### src/rtl/boot_loader.sv
// Boot-time loader: assembles big-endian words from a byte stream and writes them
// to consecutive memory addresses while holding the CPU halted; otherwise passes CPU through.
module boot_loader #(
  parameter int unsigned DEPTH      = 512,
  parameter int unsigned START_ADDR = 0
) (
  input  logic        clock,
  input  logic        reset,
  input  logic        load_start,
  input  logic [7:0]  rx_data,
  input  logic        rx_valid,
  output logic        rx_ready,
  input  logic [15:0] cpu_address,
  input  logic [15:0] cpu_data_in,
  input  logic        cpu_mem_write,
  output logic [15:0] mem_address,
  output logic [15:0] mem_data_in,
  output logic        mem_mem_write,
  output logic        cpu_halt,
  output logic        done,
  output logic        error,
  output logic [15:0] words_loaded
);

  localparam logic [2:0] IDLE   = 3'd0;
  localparam logic [2:0] LEN_HI = 3'd1;
  localparam logic [2:0] LEN_LO = 3'd2;
  localparam logic [2:0] DAT_HI = 3'd3;
  localparam logic [2:0] DAT_LO = 3'd4;
  localparam logic [2:0] WRITE  = 3'd5;
  localparam logic [2:0] DONE   = 3'd6;
  localparam logic [2:0] ERROR  = 3'd7;

  localparam logic [15:0] START16 = START_ADDR[15:0];
  localparam logic [31:0] DEPTH32 = DEPTH;
  localparam logic [31:0] START32 = START_ADDR;

  logic [2:0]  state_q, state_d;
  logic [15:0] length_q, length_d;
  logic [15:0] index_q, index_d;
  logic [15:0] word_q, word_d;
  logic [15:0] words_loaded_q, words_loaded_d;

  logic        accept;
  logic [15:0] len_n;
  logic [15:0] index_inc;
  logic [31:0] end_addr;

  assign rx_ready  = (state_q == LEN_HI) || (state_q == LEN_LO) ||
                     (state_q == DAT_HI) || (state_q == DAT_LO);
  assign cpu_halt  = rx_ready || (state_q == WRITE);
  assign accept    = rx_valid && rx_ready;
  assign len_n     = {length_q[15:8], rx_data};
  assign index_inc = index_q + 16'd1;
  // 32-bit sum so a huge length cannot wrap past the depth check
  assign end_addr  = START32 + {16'd0, len_n};

  always_comb begin
    state_d        = state_q;
    length_d       = length_q;
    index_d        = index_q;
    word_d         = word_q;
    words_loaded_d = words_loaded_q;
    case (state_q)
      IDLE, DONE, ERROR: begin
        if (load_start) begin
          words_loaded_d = 16'd0;
          index_d        = 16'd0;
          length_d       = 16'd0;
          state_d        = LEN_HI;
        end
      end
      LEN_HI: begin
        if (accept) begin
          length_d = {rx_data, length_q[7:0]};
          state_d  = LEN_LO;
        end
      end
      LEN_LO: begin
        if (accept) begin
          length_d = len_n;
          if (len_n == 16'd0)          state_d = DONE;
          else if (end_addr > DEPTH32) state_d = ERROR;
          else                         state_d = DAT_HI;
        end
      end
      DAT_HI: begin
        if (accept) begin
          word_d  = {rx_data, word_q[7:0]};
          state_d = DAT_LO;
        end
      end
      DAT_LO: begin
        if (accept) begin
          word_d  = {word_q[15:8], rx_data};
          state_d = WRITE;
        end
      end
      WRITE: begin
        index_d        = index_inc;
        words_loaded_d = words_loaded_q + 16'd1;
        state_d        = (index_inc == length_q) ? DONE : DAT_HI;
      end
      default: state_d = IDLE;
    endcase
  end

  always_ff @(posedge clock or negedge reset) begin
    if (!reset) begin
      state_q        <= IDLE;
      length_q       <= 16'd0;
      index_q        <= 16'd0;
      word_q         <= 16'd0;
      words_loaded_q <= 16'd0;
    end else begin
      state_q        <= state_d;
      length_q       <= length_d;
      index_q        <= index_d;
      word_q         <= word_d;
      words_loaded_q <= words_loaded_d;
    end
  end

  // While halted the loader owns the memory port and CPU writes are dropped
  assign mem_address   = cpu_halt ? (START16 + index_q) : cpu_address;
  assign mem_data_in   = cpu_halt ? word_q : cpu_data_in;
  assign mem_mem_write = cpu_halt ? (state_q == WRITE) : cpu_mem_write;

  assign done         = (state_q == DONE);
  assign error        = (state_q == ERROR);
  assign words_loaded = words_loaded_q;

endmodule

### config.mk
export PLATFORM = ihp-sg13g2
export DESIGN_NAME = boot_loader
export DESIGN_NICKNAME = d
export VERILOG_FILES = /design/src/rtl/boot_loader.sv
export SDC_FILE = /design/constraint.sdc
export NUM_CORES = 1
export LEC_CHECK = 0
export BUFFER_PORTS_ARGS = -buffer_cell sg13g2_buf_4
export CORE_ASPECT_RATIO = 1.2
export CORE_MARGIN = 18
export CORE_UTILIZATION = 50
export DETAILED_ROUTE_END_ITERATION = 8
export PLACE_DENSITY = 0.71
export SYNTH_ARGS = -nofsm -noshare
export SYNTH_HDL_FRONTEND = slang
export SYNTH_SLANG_ARGS = --single-unit
### constraint.sdc
create_clock -name clock -period 1.6 [get_ports clock]
set_clock_uncertainty 0.05 [all_clocks]
set_input_delay 0.16 -clock clock [delete_from_list [all_inputs] [get_ports clock]]
set_output_delay 0.16 -clock clock [all_outputs]
set_load 0.01 [all_outputs]
-- After elaboration in Yosys (flattened, before gate mapping)
Cells that the tools add are included.
- register bits after elaboration: 67
- input bits: 45
- output and inout bits: 53
- word-level logic and storage cells: 63
- $add $sub $neg: 2
- order comparisons: 1
- equal/unequal tests: 13
- muxes and demuxes: 19
- bitwise logic cells: 4
- reductions and logical operators: 17
- operator list (cell ; count):
    one-hot mux 16 bit (2 select lines) ; 3
    2-to-1 mux 16 bit ; 4
    one-hot mux 16 bit (3 select lines) ; 1
    adder 16 x 1 -> 16 bit, second input constant ; 2
    2-to-1 mux 3 bit ; 8
    one-hot mux 3 bit (6 select lines) ; 1
    == test 16 bit ; 1
    > comparator 16 x 10 -> 1 bit, second input constant ; 1
    zero test 16 bit ; 1
    == test 3 bit, second input constant ; 4
    != test 2 bit, second input constant ; 5
    2-to-1 mux 8 bit ; 1
    AND reduction 4 bit ; 2
    == test 3 x 2 -> 1 bit, second input constant ; 2
    AND reduction 3 bit ; 2
    nonzero test 2 bit ; 3
    AND reduction 5 bit ; 1
    logical OR 1 bit ; 4
    inverter 1 bit ; 4
    == test 3 x 1 -> 1 bit, second input constant ; 1
    zero test 3 bit ; 1
    OR reduction 3 bit ; 1
    AND reduction 2 bit ; 1
    logical AND 1 bit ; 1
    2-to-1 mux 1 bit ; 1

-- Longest topological paths before layout
Gate-level depths: netlist of run 1.
- depth in word-level cells: 7
- gate-level depth with buffers: 11
- depth with buffers taken out: 6

-- Least setup slack after synthesis of run 1
No wires, ideal clock.
- path kind: register to register
- start: register index_q[1]
- end: register state_q[2]
- setup time: 0.117 ns
- arrival: 1.259 ns
- required time: 1.433 ns
- slack: 0.174 ns
- cell stages (with the launch flop): 9
- buffers on the path: 2
- period minus slack after synthesis: 1.426 ns
- cells stage by stage: dfrbpq_1 > buf_16 > and4_1 > buf_8 > nand3_1 > mux2_1 > or4_1 > nor4_2 > a21o_1
- longest elaborated chain between the ends: 4
- ends and longest elaborated chain (what ; RTL line ; source):
    start: declaration ; 40 ; logic [15:0] index_q, index_d;
    start signal: assignment ; 118 ; index_q <= index_d;
    adder 16 x 1 -> 16 bit ; 54 ; assign index_inc = index_q + 16'd1;
    == test 16 bit ; 102 ; state_d = (index_inc == length_q) ? DONE : DAT_HI;
    2-to-1 mux 3 bit ; 102 ;
    one-hot mux 3 bit (6 select lines) ; 64 ; case (state_q)
    end signal: assignment ; 116 ; state_q <= state_d;
    end: declaration ; 38 ; logic [2:0] state_q, state_d;
Every way passes these cells.
A chain may end at the register's enable or synchronous reset.

-- Worst setup path in the final report of run 1
- start: register index_q[3]
- end: register state_q[2]
Same word-level chain as after synthesis.

==> flow_summary.json, run 1 <==
{
  "initial_utilization": 0.5154,
  "core_sq_mm": 0.01492,
  "synth_cell_types": 37,
  "worstSetupPathType": "reg -> reg",
  "vias": 3768,
  "wl_metal3_microns": 6523,
  "finalSetupViolations": 0,
  "grt_max_degree": 17,
  "slowest_stage": "and4_2",
  "synth-seq-cells": 67,
  "cp-end-kind": "flop",
  "slew_violations": 0,
  "yosysSeqAreaShare": 0.4268,
  "antenna_found_initial": 0,
  "max-vdd-ir-drop_uv": 11640,
  "die_area_sq_mm": 0.02565,
  "worst_ep_arrival_time_ps": 1710,
  "cts_buffer_depth": 2,
  "port_buffers": 97,
  "min_period_ps": 1547,
  "wl_metal4_microns": 584,
  "die_w_microns": 149.2,
  "via_per_inst": 6.107,
  "antenna_cells": 0,
  "hold_violations": 0,
  "dr.pass1.iters": 4,
  "tritoncts": "done",
  "drv_fanout": 1,
  "syn_area_per_cell_sq_um": 16.47,
  "area.growth.synth_to_final_pct": 25.69,
  "nets": 651,
  "tightest_slew_ps": 269.2,
  "hpwl_microns": 12740,
  "fin_crit_sh": 0.9669,
  "wl_microns": 16430,
  "cp_max_fo": 8,
  "die_y_microns": 171.9,
  "cts_max_level": 4,
  "wl_per_cell_microns": 26.62,
  "yosysWarnings": 1,
  "cp-start-kind": "flop",
  "critPathRequiredTime_ps": 1760,
  "initialDrtViolationCount": 282,
  "drc_errors": 0,
  "grt-ovfl-total": 0,
  "ios": 98,
  "max_stage_delay_ps": 290,
  "grt_first_pass_wirelength_microns": 25780,
  "clk_latency_ps": 330,
  "path_cells": "and4_2 -> nand4_1 -> buf_1 -> nor3_2 -> mux2_1 -> and4_2 -> a21o_1",
  "clk_pin_slew_ps": 30,
  "fillers": 761,
  "clock-sinks": 67,
  "grt_setup_unrepaired": "yes",
  "grt_pass1_vias": 3808,
  "finalSetupTns_ps": 0,
  "crit_buf_inv": 1,
  "wl_metal2_microns": 9317,
  "drive_gt1_frac": 0.2253,
  "syn_nets": 512,
  "antenna_left": 0,
  "place.gp.congestion": 0.5001,
  "synth_area_sq_mm": 0.007691,
  "violations": "max-fanout violations",
  "synth_cells": 467,
  "outcome": "finished with violations",
  "cp_top_family": "simple AND/OR/NAND/NOR gates",
  "slew_headroom": 0.8926,
  "power_leakage_nw": 395.6,
  "taps": 0,
  "fp-row-count": 35,
  "cts-buffers-inserted": 17,
  "fmax_mhz": 646.4,
  "finalPower_mw": 7.359,
  "track_usage": 0.09004,
  "cp_common_cell": "and4_2",
  "powerDensity_mw_per_mm2": 761.2,
  "maxCapViolations": 0,
  "cts_root_buffer": "buf_4",
  "hold_class": "in -> reg"
}
layout make-up:
class,count,area (sq um),area share
Inverter,21,116.1,0.01201
Clock inverter,13,70.76,0.007320
Multi-Input combinational cell,335,3785,0.3915
Timing Repair Buffer,164,2019,0.2089
Sequential cell,67,3284,0.3397
Clock buffer,17,391.9,0.04054
tightest hold or removal path: cells and delay by family:
family / cells / cell delay [ps]
AO/OA/AOI/OAI: 1 / 70
buffers and inverters: 1 / 70
AND/OR/NAND/NOR: 1 / 90
cells in the mapped netlist:
cell type | number | area [sq um]
a21o_1 | 10 | 127.0
a21oi_1 | 13 | 117.9
a221oi_1 | 2 | 29.03
a22oi_1 | 4 | 43.39
and2_1 | 13 | 117.9
and3_1 | 1 | 12.70
and4_1 | 5 | 72.58
and4_2 | 1 | 16.33
buf_1 | 25 | 181.4
buf_16 | 3 | 136.1
buf_2 | 10 | 90.72
buf_4 | 4 | 58.06
buf_8 | 2 | 47.17
dfrbpq_1 | 67 | 3282
inv_1 | 20 | 108.9
inv_2 | 1 | 7.258
mux2_1 | 54 | 979.8
mux2_2 | 2 | 39.92
nand2_1 | 39 | 283.0
nand2b_1 | 3 | 27.22
nand3_1 | 23 | 208.7
nand3b_1 | 4 | 50.80
nand4_1 | 16 | 174.2
nor2_1 | 37 | 268.5
nor2_2 | 1 | 10.89
nor2b_1 | 6 | 54.43
nor3_1 | 9 | 81.65
nor3_2 | 3 | 48.99
nor4_1 | 5 | 54.43
nor4_2 | 1 | 21.77
o21ai_1 | 46 | 417.3
or2_1 | 2 | 18.14
or2_2 | 1 | 10.89
or3_1 | 1 | 12.70
or4_1 | 2 | 29.03
xnor2_1 | 14 | 203.2
xor2_1 | 17 | 246.8
state kept, by name, summed over array words and instances, names as in the netlist:
register and cells:
index_q 16, length_q 16, word_q 16, words_loaded 16, state_q 3
routing by layer:
layer,part of all wire,global-route usage
Metal4,0.036,0.003074
Metal5,0,0
Metal2,0.57,0.2463
Metal3,0.40,0.1254
repair_timing:
item,in CTS,in global routing
hold buffers,9,0
setup buffers,3,0
endpoints found under the hold margin,38,0
gates resized for setup,5,8
setup endpoints to repair,23,34
pin swaps,0,1
through the flow:
| step | util | instances | hold WS [ps] | worst slack (ps) | area (sq um) |
|---|---|---|---|---|---|
| after detailed placement | 0.6028 | 575 | 252.1 | 47.65 | 8996 |
| after CTS | 0.6463 | 617 | 42.09 | 24.22 | 9645 |
| after global routing | 0.6478 | 617 | 41.54 | -35.07 | 9667 |
| after floorplan | - | 467 | 207.0 | 173.6 | 7691 |
| final | 0.6478 | 617 | 50.79 | 52.88 | 9667 |
| after global placement | 0.6028 | 575 | 248.2 | 92.30 | 8996 |
cells by family (layout without fill, tap and decap cells):
family                    count (synthesis)  in the layout  synth area share
and+or+nand+nor                         173            173            0.2048
AOI/OAI and AO/OA                        75             75           0.09552
xor gates and xnor gates                 31             31           0.05851
muxes                                    56             56            0.1326
DFF                                      67             67            0.4268
buffers and inverters                    65            215           0.08186
cells in the final DEF (no fill, tap or decap), types with 3 or more instances in the layout:
cell,Yosys,routed
nand4_1,16,16
and2_1,13,13
xnor2_1,14,14
buf_4,4,102
buf_2,10,8
nor3_2,3,3
a21oi_1,13,13
nor3_1,9,9
mux2_1,54,54
a22oi_1,4,4
inv_1,20,33
xor2_1,17,17
nor2_1,37,36
and4_1,5,4
nand3b_1,4,4
nor2b_1,6,6
buf_8,2,16
nor4_1,5,5
nand2_1,39,39
dlygate4sd3_1,0,9
buf_1,25,46
nand3_1,23,23
o21ai_1,46,46
a21o_1,10,10
dfrbpq_1,67,66
nand2b_1,3,3
report_power, final:
group	total, mW	switching [mW]	internal (mW)
Sequential	3.16	0.259	2.90
Clock	1.26	0.483	0.777
Combinational	2.93	1.34	1.59
Total	7.36	2.08	5.28
final timing paths:
| check | to | cells past startpoint | startpoint | slack, ps |
|---|---|---|---|---|
| worst min-delay path | state_q[1] | 3 | rx_valid | 50 |
| max in group asynchronous | word_q[3] | 4 | reset | 650 |
| min in group asynchronous | words_loaded[4] | 2 | reset | 370 |
| worst max register to register | state_q[2] | 7 | index_q[3] | 50 |
| worst min register to register | length_q[2] | 2 | length_q[2] | 260 |
| worst max-delay path | state_q[2] | 7 | index_q[3] | 50 |
(Power assumes the default switching activity.)
==> run 2: changes to the inputs <==
--- a/config.mk
+++ b/config.mk
@@ -10,7 +10,7 @@
 export CORE_MARGIN = 18
 export CORE_UTILIZATION = 50
 export DETAILED_ROUTE_END_ITERATION = 8
-export PLACE_DENSITY = 0.71
+export PLACE_DENSITY = 0.81
 export SYNTH_ARGS = -nofsm -noshare
 export SYNTH_HDL_FRONTEND = slang
 export SYNTH_SLANG_ARGS = --single-unit
==> run 2 against run 1 <==
Net effect:
- critical path depth stayed put
- combinational power hardly changed
- critical endpoint unchanged
- sequential cell count stayed put
- cell area hardly changed
- sequential share of layout area hardly changed
- global-route usage is 0.10 points lower
- core utilization is 0.061 points higher
- count of clock-buffer cells in the layout stayed put
- the run still ends with max-fanout violations unresolved
- non-clock buffer count is 1 lower
- routed wire length is 0.18% lower
- via count is 1.1% higher
- register-to-register slack better by 40 ps
- largest cell class unchanged
==> flow_summary.json, run 2 (same netlist as run 1, synthesis figures left out) <==
{
  "cts-buffers-inserted": 17,
  "clk_latency_ps": 340,
  "hpwl_microns": 12640,
  "cts_buffer_depth": 2,
  "dpl_cell_area_sq_mm": 0.009001,
  "cp-end-kind": "flop",
  "slew_violations": 0,
  "fin_crit_sh": 0.9389,
  "path_cells": "and4_2 -> nand4_1 -> buf_1 -> mux2_2 -> nand2b_1 -> nor4_2 -> a21o_1",
  "maxCapViolations": 0,
  "wl_microns": 16400,
  "initialDrtViolationCount": 275,
  "clkPwrFrac": 0.173,
  "grt_max_degree": 17,
  "drc_errors": 0,
  "cts_root_buffer": "buf_4",
  "vias": 3810,
  "tritoncts": "done",
  "pwr-share-seq": 0.429,
  "outcome": "finished with violations",
  "die_w_microns": 149.2,
  "hold_violations": 0,
  "critPathRequiredTime_ps": 1770,
  "ios": 98,
  "cts_max_level": 4,
  "clk_pin_slew_ps": 30,
  "drive_gt1_frac": 0.2289,
  "cp-start-kind": "flop",
  "grt_pass1_vias": 3801,
  "max_stage_delay_ps": 260,
  "power_leakage_nw": 403.5,
  "place.gp.congestion": 0.4929,
  "fmax_mhz": 665.7,
  "core_sq_mm": 0.01492,
  "initial_utilization": 0.5154,
  "finalSetupTns_ps": 0,
  "layout_commonest_cell": "buf_4",
  "fin_area_sq_mm": 0.009676,
  "power.switching_mw": 2.090,
  "slew_headroom": 0.8786,
  "antenna_left": 0,
  "p_int_mw": 5.285,
  "slowest_stage": "and4_2",
  "grt-ovfl-total": 0,
  "clock-sinks": 67,
  "finalSetupViolations": 0,
  "antenna_found_initial": 0,
  "worstSetupPathType": "reg -> reg",
  "taps": 0,
  "p_comb_frac": 0.399,
  "via_per_inst": 6.185,
  "worst_ep_arrival_time_ps": 1670,
  "switching_share": 0.2833,
  "final_cell_mix": "101 x buf_4, 65 x dfrbpq_1, 54 x mux2_1",
  "antenna_cells": 0,
  "area.growth.synth_to_final_pct": 25.81,
  "grt_first_pass_wirelength_microns": 25700,
  "port_buffers": 97,
  "cp_top_family": "simple AND/OR/NAND/NOR gates",
  "cp_max_fo": 6,
  "min_period_ps": 1502,
  "max-vdd-ir-drop_uv": 7442,
  "wl_per_cell_microns": 26.62,
  "hold_class": "in -> reg",
  "nets": 650,
  "die_y_microns": 171.9,
  "dr.pass1.iters": 4,
  "track_usage": 0.08901,
  "drv_fanout": 1,
  "violations": "max-fanout violations",
  "fp-row-count": 35,
  "crit_buf_inv": 1,
  "powerDensity_mw_per_mm2": 762.1,
  "tightest_slew_ps": 304.5,
  "finalPower_mw": 7.375,
  "die_area_sq_mm": 0.02565
}
run 2: worst min-delay path: stages:
cell,delay (ps)
buf_4,70
nor2_1,90
o21ai_1,80
run 2: final timing paths:
check | end | start | depth (start not counted) | slack (ps)
worst max-delay path | state_q[2] | index_q[2] | 7 | 100
worst min-delay path | state_q[1] | rx_valid | 3 | 50
worst max register to register | state_q[2] | index_q[2] | 7 | 100
worst min register to register | length_q[13] | length_q[13] | 2 | 260
max in group asynchronous | word_q[7] | reset | 4 | 650
min in group asynchronous | length_q[9] | reset | 2 | 350
run 2: layout make-up:
class,instances,area [sq um]
flip-flops and latches,67,3286
multi-input cells,335,3792
repair buffers,163,2019
clock buffers,17,391.9
inverters,21,116.1
fillers,711,5247
clock inverters,13,70.76
run 2: power groups by stage:
| stage | clock network (mW) | logic [mW] | registers, mW |
|---|---|---|---|
| finish | 1.27 | 2.94 | 3.16 |
| global route | 1.36 | 3.19 | 3.21 |
| CTS | 1.29 | 2.92 | 3.17 |
| detailed placement | 0 | 2.86 | 3.19 |
| global placement | 0 | 2.79 | 3.17 |
| floorplan | 0 | 1.82 | 3.06 |
run 2: metal layers:
layer   vias up  wire length, microns  track usage
Metal3      102                  6316       0.1198
Metal5        -                     0            0
Metal1     1944                     -            -
Metal4        0                   753     0.002712
Metal2     1764                  9326       0.2492
run 2: timing repair:
action,CTS,global route
hold buffers,9,0
endpoints found under the hold margin,33,0
resized for setup,6,8
setup buffers,0,3
pin swaps,0,2
endpoints found under the setup margin,31,30
run 2: through the flow:
stage | instances | setup slack (ps) | util | hold slack, ps
final | 616 | 97.71 | 0.6484 | 47.67
after global routing | 616 | -12.49 | 0.6484 | 54.83
after CTS | 613 | 17.19 | 0.6451 | 31.85
after detailed placement | 574 | 64.94 | 0.6032 | 248.9
after global placement | 574 | 126.8 | 0.6032 | 245.4
after floorplan | 467 | 173.6 | - | 207.0
